[src/rtl/alu_result_buffer.sv]
`default_nettype none
// ============================================================================
// Module   : alu_result_buffer
// Purpose  : Two-entry elastic buffer behind the 8-bit ALU output stage.
//            Captures the dual-rail result pair (true + complement rail)
//            under a valid/ready handshake and checks that the rails are
//            exact complements. Derives zero/sign flags on capture and
//            presents one registered, flagged result per beat downstream.
//            A saturating counter tracks accepted entries that failed the
//            rail check.
// Ports    :
//   clk           in   1  system clock, rising edge
//   reset         in   1  asynchronous, active-high reset
//   in_valid      in   1  ALU presents a result this cycle
//   in_ready      out  1  buffer can accept a result (registered)
//   in_out        in   8  ALU true-rail result
//   in_not_out    in   8  ALU complement-rail result
//   out_valid     out  1  head entry valid (registered)
//   out_ready     in   1  consumer accepts head entry this cycle
//   out_data      out  8  head true-rail value
//   out_not_data  out  8  head complement-rail value, stored as received
//   out_zero      out  1  head out_data == 8'h00
//   out_sign      out  1  head out_data[7]
//   out_err       out  1  head entry failed the rail check
//   err_clear     in   1  synchronous clear of err_count
//   err_count     out  8  saturating count of errored accepted entries
// Revision : 1.0 - initial release
// ============================================================================
module alu_result_buffer (
    input  logic       clk,
    input  logic       reset,
    input  logic       in_valid,
    output logic       in_ready,
    input  logic [7:0] in_out,
    input  logic [7:0] in_not_out,
    output logic       out_valid,
    input  logic       out_ready,
    output logic [7:0] out_data,
    output logic [7:0] out_not_data,
    output logic       out_zero,
    output logic       out_sign,
    output logic       out_err,
    input  logic       err_clear,
    output logic [7:0] err_count
);

    // Occupancy is the state: the number of stored entries.
    typedef enum logic [1:0] {
        EMPTY = 2'd0,
        ONE   = 2'd1,
        TWO   = 2'd2
    } state_t;

    localparam logic [7:0] ERR_MAX = 8'hFF;

    state_t     state;

    // Second (younger) entry; the head entry lives directly in the out_* regs
    // so every output is a flop with no mux behind it.
    logic [7:0] tail_data;
    logic [7:0] tail_not_data;
    logic       tail_zero;
    logic       tail_sign;
    logic       tail_err;

    logic       push;
    logic       pop;
    logic       in_zero;
    logic       in_sign;
    logic       in_err;

    assign push = in_valid & in_ready;
    assign pop  = out_valid & out_ready;

    // Flags come from the true rail only; the complement rail is only used
    // for the integrity check and is otherwise carried through untouched.
    assign in_zero = (in_out == 8'h00);
    assign in_sign = in_out[7];

    // Any bit position where both rails are 1, or where neither is 1,
    // means the pair is not a clean complement.
    assign in_err  = ((in_out & in_not_out) != 8'h00) |
                     ((in_out | in_not_out) != 8'hFF);

    // ------------------------------------------------------------------------
    // Occupancy FSM with registered handshake outputs and entry storage.
    // in_ready/out_valid are written together with every state change so
    // they always reflect the state being entered.
    // ------------------------------------------------------------------------
    always_ff @(posedge clk or posedge reset) begin
        if (reset) begin
            state         <= EMPTY;
            in_ready      <= 1'b0;
            out_valid     <= 1'b0;
            out_data      <= 8'h00;
            out_not_data  <= 8'hFF;
            out_zero      <= 1'b1;
            out_sign      <= 1'b0;
            out_err       <= 1'b0;
            tail_data     <= 8'h00;
            tail_not_data <= 8'hFF;
            tail_zero     <= 1'b1;
            tail_sign     <= 1'b0;
            tail_err      <= 1'b0;
        end else begin
            case (state)
                EMPTY: begin
                    // in_ready is held low through reset; this raises it on
                    // the first edge afterwards. A push cannot occur before
                    // that edge because in_ready is still 0.
                    in_ready <= 1'b1;
                    if (push) begin
                        state        <= ONE;
                        out_valid    <= 1'b1;
                        out_data     <= in_out;
                        out_not_data <= in_not_out;
                        out_zero     <= in_zero;
                        out_sign     <= in_sign;
                        out_err      <= in_err;
                    end
                end

                ONE: begin
                    case ({push, pop})
                        2'b10: begin
                            // Head stays; new entry parks behind it.
                            state         <= TWO;
                            in_ready      <= 1'b0;
                            tail_data     <= in_out;
                            tail_not_data <= in_not_out;
                            tail_zero     <= in_zero;
                            tail_sign     <= in_sign;
                            tail_err      <= in_err;
                        end
                        2'b01: begin
                            // Head data is left in place; only valid drops.
                            state     <= EMPTY;
                            out_valid <= 1'b0;
                        end
                        2'b11: begin
                            // Head leaves and the incoming entry replaces it
                            // directly, sustaining one beat per cycle.
                            out_data     <= in_out;
                            out_not_data <= in_not_out;
                            out_zero     <= in_zero;
                            out_sign     <= in_sign;
                            out_err      <= in_err;
                        end
                        default: begin
                        end
                    endcase
                end

                TWO: begin
                    // in_ready is 0 here, so only a pop can happen.
                    if (pop) begin
                        state        <= ONE;
                        in_ready     <= 1'b1;
                        out_data     <= tail_data;
                        out_not_data <= tail_not_data;
                        out_zero     <= tail_zero;
                        out_sign     <= tail_sign;
                        out_err      <= tail_err;
                    end
                end

                default: begin
                    // Unreachable encoding: fall back to an empty buffer.
                    state     <= EMPTY;
                    in_ready  <= 1'b1;
                    out_valid <= 1'b0;
                end
            endcase
        end
    end

    // ------------------------------------------------------------------------
    // Rail-error counter. A clear in the same cycle as an errored push leaves
    // the count at 1 so that error is not lost.
    // ------------------------------------------------------------------------
    always_ff @(posedge clk or posedge reset) begin
        if (reset) begin
            err_count <= 8'h00;
        end else if (err_clear) begin
            err_count <= (push && in_err) ? 8'h01 : 8'h00;
        end else if (push && in_err && (err_count != ERR_MAX)) begin
            err_count <= err_count + 8'h01;
        end
    end

endmodule
`default_nettype wire

[config.mk]
export PLATFORM = asap7
export DESIGN_NAME = alu_result_buffer
export DESIGN_NICKNAME = d
export VERILOG_FILES = /design/src/rtl/alu_result_buffer.sv
export SDC_FILE = /design/constraint.sdc
export NUM_CORES = 1
export LEC_CHECK = 0
export ABC_CLOCK_PERIOD_IN_PS = 759
export BUFFER_PORTS_ARGS = -buffer_cell BUFx4_ASAP7_75t_R
export CAP_MARGIN = 20
export CORE_ASPECT_RATIO = 1.4
export CORE_MARGIN = 1.2
export CORE_UTILIZATION = 57
export CORNER = WC
export CTS_CLUSTER_SIZE = 30
export DETAILED_ROUTE_END_ITERATION = 7
export PLACE_DENSITY = 0.82
export REMOVE_ABC_BUFFERS = 1
export SYNTH_ARGS = -nofsm -noshare
export SYNTH_HDL_FRONTEND = slang
export SYNTH_SLANG_ARGS = --single-unit
[constraint.sdc]
# times in ps, capacitances in fF
create_clock -name clk -period 759 [get_ports clk]
set_clock_uncertainty 20 [all_clocks]
set_input_delay 37.95 -clock clk [delete_from_list [all_inputs] [get_ports clk]]
set_output_delay 37.95 -clock clk [all_outputs]
set_load 10 [all_outputs]
==> results_dict.tcl, run 1 <==
set metrics [dict create \
    run_status "complete, but fails checks" \
    violations "hold timing" \
    synth-seq-area-share 0.477 \
    drv_slew 0 \
    die_w_um 9.32 \
    synth-main-ff-cell "DFFASRHQNx1" \
    io_buffers 49 \
    drc 0 \
    timing.final.hold_violations 1 \
    layout_commonest_cell "BUFx4" \
    syn_inst 272 \
    mostFrequentLayoutCells "BUFx4 (49), DFFASRHQNx1 (48), TIEHIx1 (48)" \
    hp-class "input port to async pin" \
    dpl.hpwl_um 549 \
    worst_pin_slew_ps 237 \
    finalSetupViolCount 0 \
    dr_total_vias 2899 \
    vdd_drop_max_mv 1.51 \
    tritoncts "done" \
    dr_wl_m4_um 64 \
    layout-drive-gt1-share 0.329 \
    ys_ff_latch 48 \
    grt_pass1_vias 2752 \
    critPathArrivalTime_ps 614 \
    clk_pin_slew_ps 62 \
    die_area_um2 113 \
    grt-ovfl-total 0 \
    p_leak_nw 484 \
    cts_buffers 5 \
    power_density_nw_per_um2 6510 \
    pin_count 50 \
    finalCriticalPeriod_ps 586 \
    maxClockFrequency_mhz 1710 \
    clkLatencyLatePin_ps 83 \
    clk_path_buf_depth 2 \
    synth.lib_cells_used.distinct 30 \
    wl_per_cell_um 1.66 \
    grt_pass1_wl_um 1280 \
    die_h_um 12.1 \
    gp_congestion 0.528 \
    crit_required_ps 788 \
    crit_path_start_kind "flip-flop" \
    syn_area_um2 38.2 \
    max_slew_margin 0.260 \
    postCtsSetupBuffers 0 \
    drt_pass1_iterations 2 \
    drv_cap 0 \
    grtUsageTotal 0.0861 \
    clockRootBuffer "BUFx2" \
    num_antenna_cells 0 \
    finalCritPeriodShare 0.772 \
    rsz0062_at_grt "false" \
    area_delta_synth_final_pct 30.3 \
    ctsHoldBuffers 28 \
    drtAntennaViolNets 0 \
    h-tree-depth 2 \
    drt_iter0_markers 38 \
    clkSinkCount 48 \
    crit_type "flip-flop to flip-flop" \
    whs_ps -0.0265 \
    syn_avg_cell_area_um2 0.140 \
    yosys_warnings 1 \
    wl_m2_um 250 \
    synthArstFlopShare 1.00 \
    endpoint_kind "flip-flop" \
    grt_max_degree 36 \
    wl_um 784 \
    setup_tns_ps 0 \
    start_util 0.589 \
    final_nets 422 \
    critPathMaxFanout 20 \
    m3_length_um 440 \
    rows 35 \
    ctsResizeCount 0 \
    core_um2 64.8 \
    viasPerCell 6.15 \
]
-- layout make-up --
cell class,instances,area [µm²]
clock buffers,7,0.642
repair buffers,89,7.93
tie cells,48,2.10
multi-input cells,169,17.1
flip-flops and latches,48,18.2
fillers,346,15.0
well taps,70,2.04
inverters,40,1.78
-- report_power, final --
part	total, W	switching, W	internal, W
Combinational	0.000189	0.000118	0.0000715
Sequential	0.000107	0.0000170	0.0000897
Clock	0.0000279	0.0000173	0.0000106
Total	0.000324	0.000152	0.000172
-- state kept, by name (all words and copies together), names as in the netlist, 2 cells and up --
signal and cells:
out_data 8, tail_data 7, out_not_data 8, err_count 8, tail_not_data 8, state 2
-- synth_stat cells, types with 3 or more instances --
master        n  area [µm²]
AND3x1        3       0.262
XOR2x1        3       0.525
INVx1        40        1.75
AOI21x1       3       0.350
NAND2x1      23        2.01
DFFASRHQNx1  48        18.2
OR3x1        24        2.10
AND4x2        3       0.350
BUFx2        11       0.802
XOR2x2        5       0.802
NOR2x1       20        1.75
OAI21x1      21        2.45
OA21x2       18        1.84
AO21x1       28        2.45
AND2x2        4       0.350
-- routing by layer --
metal  track usage  up-vias  share of wire
M1               -     1095              -
M2           0.169     1564           0.32
M3           0.197      207           0.56
M4          0.0223       33          0.082
M5          0.0288        0          0.037
M6               0        0              0
M7               0        -              0
-- worst max-delay path, stage by stage (launching register included) --
cell	delay, ps
DFFASRHQNx1	121
INVx1	34
OR3x1	66
AOI21x1	113
NOR2x2	140
OAI21x1	50
-- final timing paths --
kind / start / endpoint / slack (ps) / depth (start not counted)
min in group clk: out_ready / state[1] / 4 / 4
hold / removal: reset / err_count[2] / -0.03 / 3
hold reg to reg: err_count[3] / err_count[3] / 76 / 1
max in group asynchronous: reset / tail_zero / 516 / 4
setup / recovery: state[1] / out_data[3] / 173 / 5
setup reg to reg: state[1] / out_data[3] / 173 / 5
-- cell families after synthesis --
logic type	synth area share
other cells	0.00115
buf+inv	0.0752
simple gates	0.208
flops	0.477
compound gates	0.204
xor+xnor	0.0347
-- per-stage QoR --
stage               utilization  cell area, µm²  total power (W)  cells  worst slack [ps]
finish                    0.768            49.8         0.000324    471               173
global route              0.768            49.8         0.000334    471               158
CTS                       0.757            49.0         0.000323    461               186
detailed placement        0.715            46.3         0.000294    426               196
global placement          0.715            46.3         0.000292    426               213
floorplan                     -            39.1         0.000254    305               162
Note: power is estimated with default switching activity, not from simulation.
==> run 2, diff against run 1 <==
--- a/config.mk
+++ b/config.mk
@@ -5,16 +5,17 @@
 export SDC_FILE = /design/constraint.sdc
 export NUM_CORES = 1
 export LEC_CHECK = 0
-export ABC_CLOCK_PERIOD_IN_PS = 759
+export ABC_AREA = 1
+export ABC_CLOCK_PERIOD_IN_PS = 495
 export BUFFER_PORTS_ARGS = -buffer_cell BUFx4_ASAP7_75t_R
 export CAP_MARGIN = 20
 export CORE_ASPECT_RATIO = 1.4
 export CORE_MARGIN = 1.2
-export CORE_UTILIZATION = 57
+export CORE_UTILIZATION = 52
 export CORNER = WC
 export CTS_CLUSTER_SIZE = 30
 export DETAILED_ROUTE_END_ITERATION = 7
-export PLACE_DENSITY = 0.82
+export PLACE_DENSITY = 0.78
 export REMOVE_ABC_BUFFERS = 1
 export SYNTH_ARGS = -nofsm -noshare
 export SYNTH_HDL_FRONTEND = slang
==> constraint.sdc (replaced) <==
# times in ps, capacitances in fF
create_clock -name clk -period 495 [get_ports clk]
set_clock_uncertainty 20 [all_clocks]
set_input_delay 24.75 -clock clk [delete_from_list [all_inputs] [get_ports clk]]
set_output_delay 24.75 -clock clk [all_outputs]
set_load 10 [all_outputs]
==> run 2 against run 1 <==
Net effect:
- the run now ends clean
- hold slack gained 8.2 ps
- first-iteration DRC count is 13% lower
- wire length rose by 0.13%
- cell area is 11% higher
- utilization down 8.1 points
- non-clock buffer count rose by 10
- sequential power decreased by 34%
- via count is 2.4% higher
- combinational power shrank 82%
- register-to-register slack got worse by 130 ps
- synthesized cell count up 12%
- total power shrank 53%
- critical path type unchanged
- largest power group is now sequential cells
==> results_dict.tcl, run 2 <==
set metrics [dict create \
    cts_buffers 5 \
    drv_slew 0 \
    drt_pass1_iterations 4 \
    synth.lib_cells_used.distinct 30 \
    final_nets 465 \
    reg2reg_from "in_ready" \
    final_cells 523 \
    wl_m2_um 280 \
    synth_compound_area_frac 0.186 \
    p_sw_frac 0.315 \
    core_um2 80.2 \
    clk_path_buf_depth 2 \
    max_slew_margin 0.227 \
    timing.final.hold_violations 0 \
    p_total_w 0.000152 \
    postCtsSetupBuffers 0 \
    grt_max_degree 49 \
    critPathMaxFanout 17 \
    clockRootBuffer "BUFx2" \
    synth.top_cells.by_area "DFFASRHQNx1 (43%), NOR2x1 (13%), AO21x1 (9.0%), NAND2x1 (4.5%), XOR2x2 (4.5%)" \
    m3_length_um 405 \
    dr_wl_m4_um 63 \
    wl_per_cell_um 1.50 \
    pin_count 50 \
    synth_comb_area_leader "simple AND/OR/NAND/NOR gates" \
    layout_commonest_cell "NOR2x1" \
    mostFrequentLayoutCells "NOR2x1 (64), BUFx2 (51), BUFx4 (49)" \
    dpl.cell_count 470 \
    clk_pin_slew_ps 67 \
    final_area_um2 55.1 \
    synthArstFlopShare 1.00 \
    synthDominantCellAreaShare 0.426 \
    viasPerCell 5.68 \
    finalCritPeriodShare 0.905 \
    area_delta_synth_final_pct 28.9 \
    grt_pass1_wl_um 1300 \
    fin_ws_ps 46.9 \
    synth-seq-area-share 0.426 \
    finalCriticalPeriod_ps 448 \
    h-tree-depth 2 \
    grtUsageTotal 0.0758 \
    start_util 0.533 \
    tritoncts "done" \
    dpl.hpwl_um 556 \
    power.switching_w 0.0000479 \
    drt_iter0_markers 33 \
    syn_avg_cell_area_um2 0.140 \
    num_antenna_cells 0 \
    synth.most_common_cell "NOR2x1" \
    clkSinkCount 48 \
    crit_path_start_kind "flip-flop" \
    endpoint_kind "flip-flop" \
    grt-ovfl-total 0 \
    whs_ps 8.15 \
    critPathArrivalTime_ps 490 \
    startpoint "in_ready" \
    yosys.area_share.simple 0.233 \
    grt_pass1_vias 2798 \
    synthTopCellsByCount "NOR2x1 (64), DFFASRHQNx1 (48), AO21x1 (44)" \
    p_leak_nw 632 \
    hp-start "in_not_out[0]" \
    syn_inst 304 \
    worst_pin_slew_ps 247 \
    die_area_um2 132 \
    die_w_um 10.1 \
    layout-drive-gt1-share 0.360 \
    pre_cts_ws_ps 62.9 \
    place_area_um2 51.0 \
    synth-main-ff-cell "DFFASRHQNx1" \
    power_frac_comb 0.222 \
    gp_congestion 0.534 \
    synthAdderAreaFrac 0 \
    ys_ff_latch 48 \
    crit_type "flip-flop to flip-flop" \
    yosys_warnings 1 \
    vdd_drop_max_mv 1.37 \
    syn_area_um2 42.7 \
    power.share.clock 0.317 \
    drv_cap 0 \
    synth-xor-area-share 0.0751 \
    die_h_um 13.1 \
    drc 0 \
    power.internal_w 0.000104 \
    clkLatencyLatePin_ps 87 \
    rsz0062_at_grt "false" \
    wl_um 785 \
    synth_top_cell_by_area "DFFASRHQNx1" \
    p_seq_frac 0.461 \
    crit_required_ps 537 \
    hp-class "input port to flip-flop" \
    finalSetupViolCount 0 \
    dr_total_vias 2970 \
    power_density_nw_per_um2 2760 \
    drtAntennaViolNets 0 \
    run_status "complete, no violations" \
    maxClockFrequency_mhz 2230 \
    io_buffers 49 \
    rows 39 \
]
-- run 2: final timing paths --
check	cells past startpoint	slack, ps	to
worst max-delay path	7	47	out_data[1]
worst min-delay path	4	8	tail_not_data[0]
worst max register to register	7	47	out_data[1]
worst min register to register	2	79	out_not_data[3]
max in group asynchronous	4	305	tail_not_data[3]
min in group asynchronous	4	28	tail_data[0]
-- run 2: per-stage QoR --
step | util | TNS [ps]
after detailed placement | 0.636 | 0
after global routing | 0.687 | 0
after global placement | 0.636 | 0
after floorplan | - | -1412
after CTS | 0.681 | 0
final | 0.687 | 0
-- run 2: timing repair --
action                                 CTS  global route
gates resized for setup                  0             0
hold buffers                            39             6
endpoints found under the hold margin   57             4
-- run 2: power groups by stage --
stage	logic [W]	registers [W]	clock network (W)
2_1_floorplan	0.0000193	0.0000724	0
3_3_place_gp	0.0000292	0.0000723	0
3_5_place_dp	0.0000293	0.0000724	0
4_1_cts	0.0000334	0.0000701	0.0000492
5_1_grt	0.0000353	0.0000702	0.0000515
6_report	0.0000338	0.0000701	0.0000483
-- run 2: critical path, stage by stage, from the launching register on --
cell,delay [ps]
DFFASRHQNx1,111
INVx4,22
NAND2x2,34
INVx4,22
NAND2x2,20
AO21x2,72
BUFx5,72
AO21x2,42
-- run 2: cell type report --
cell class	count	area, µm²
well taps	78	2.27
flip-flops and latches	48	18.2
clock inverters	1	0.0729
clock buffers	7	0.714
tie cells	48	2.10
repair buffers	99	8.76
inverters	37	1.82
fillers	436	25.1
multi-input cells	205	21.1
-- run 2: routing by layer --
layer / up-vias / share of wire / track usage
M7: - / 0 / 0
M6: 0 / 0 / 0
M5: 2 / 0.045 / 0.0308
M4: 36 / 0.080 / 0.0239
M3: 152 / 0.52 / 0.157
M2: 1592 / 0.36 / 0.158
M1: 1188 / - / -
-- run 2: cells by family (layout without fill, tap and decap cells) --
group | count (synthesis) | in the layout
buffers and inverters | 50 | 144
other | 1 | 48
XOR/XNOR | 20 | 20
flip-flops | 48 | 48
AO/OA/AOI/OAI | 81 | 81
AND/OR/NAND/NOR | 104 | 104
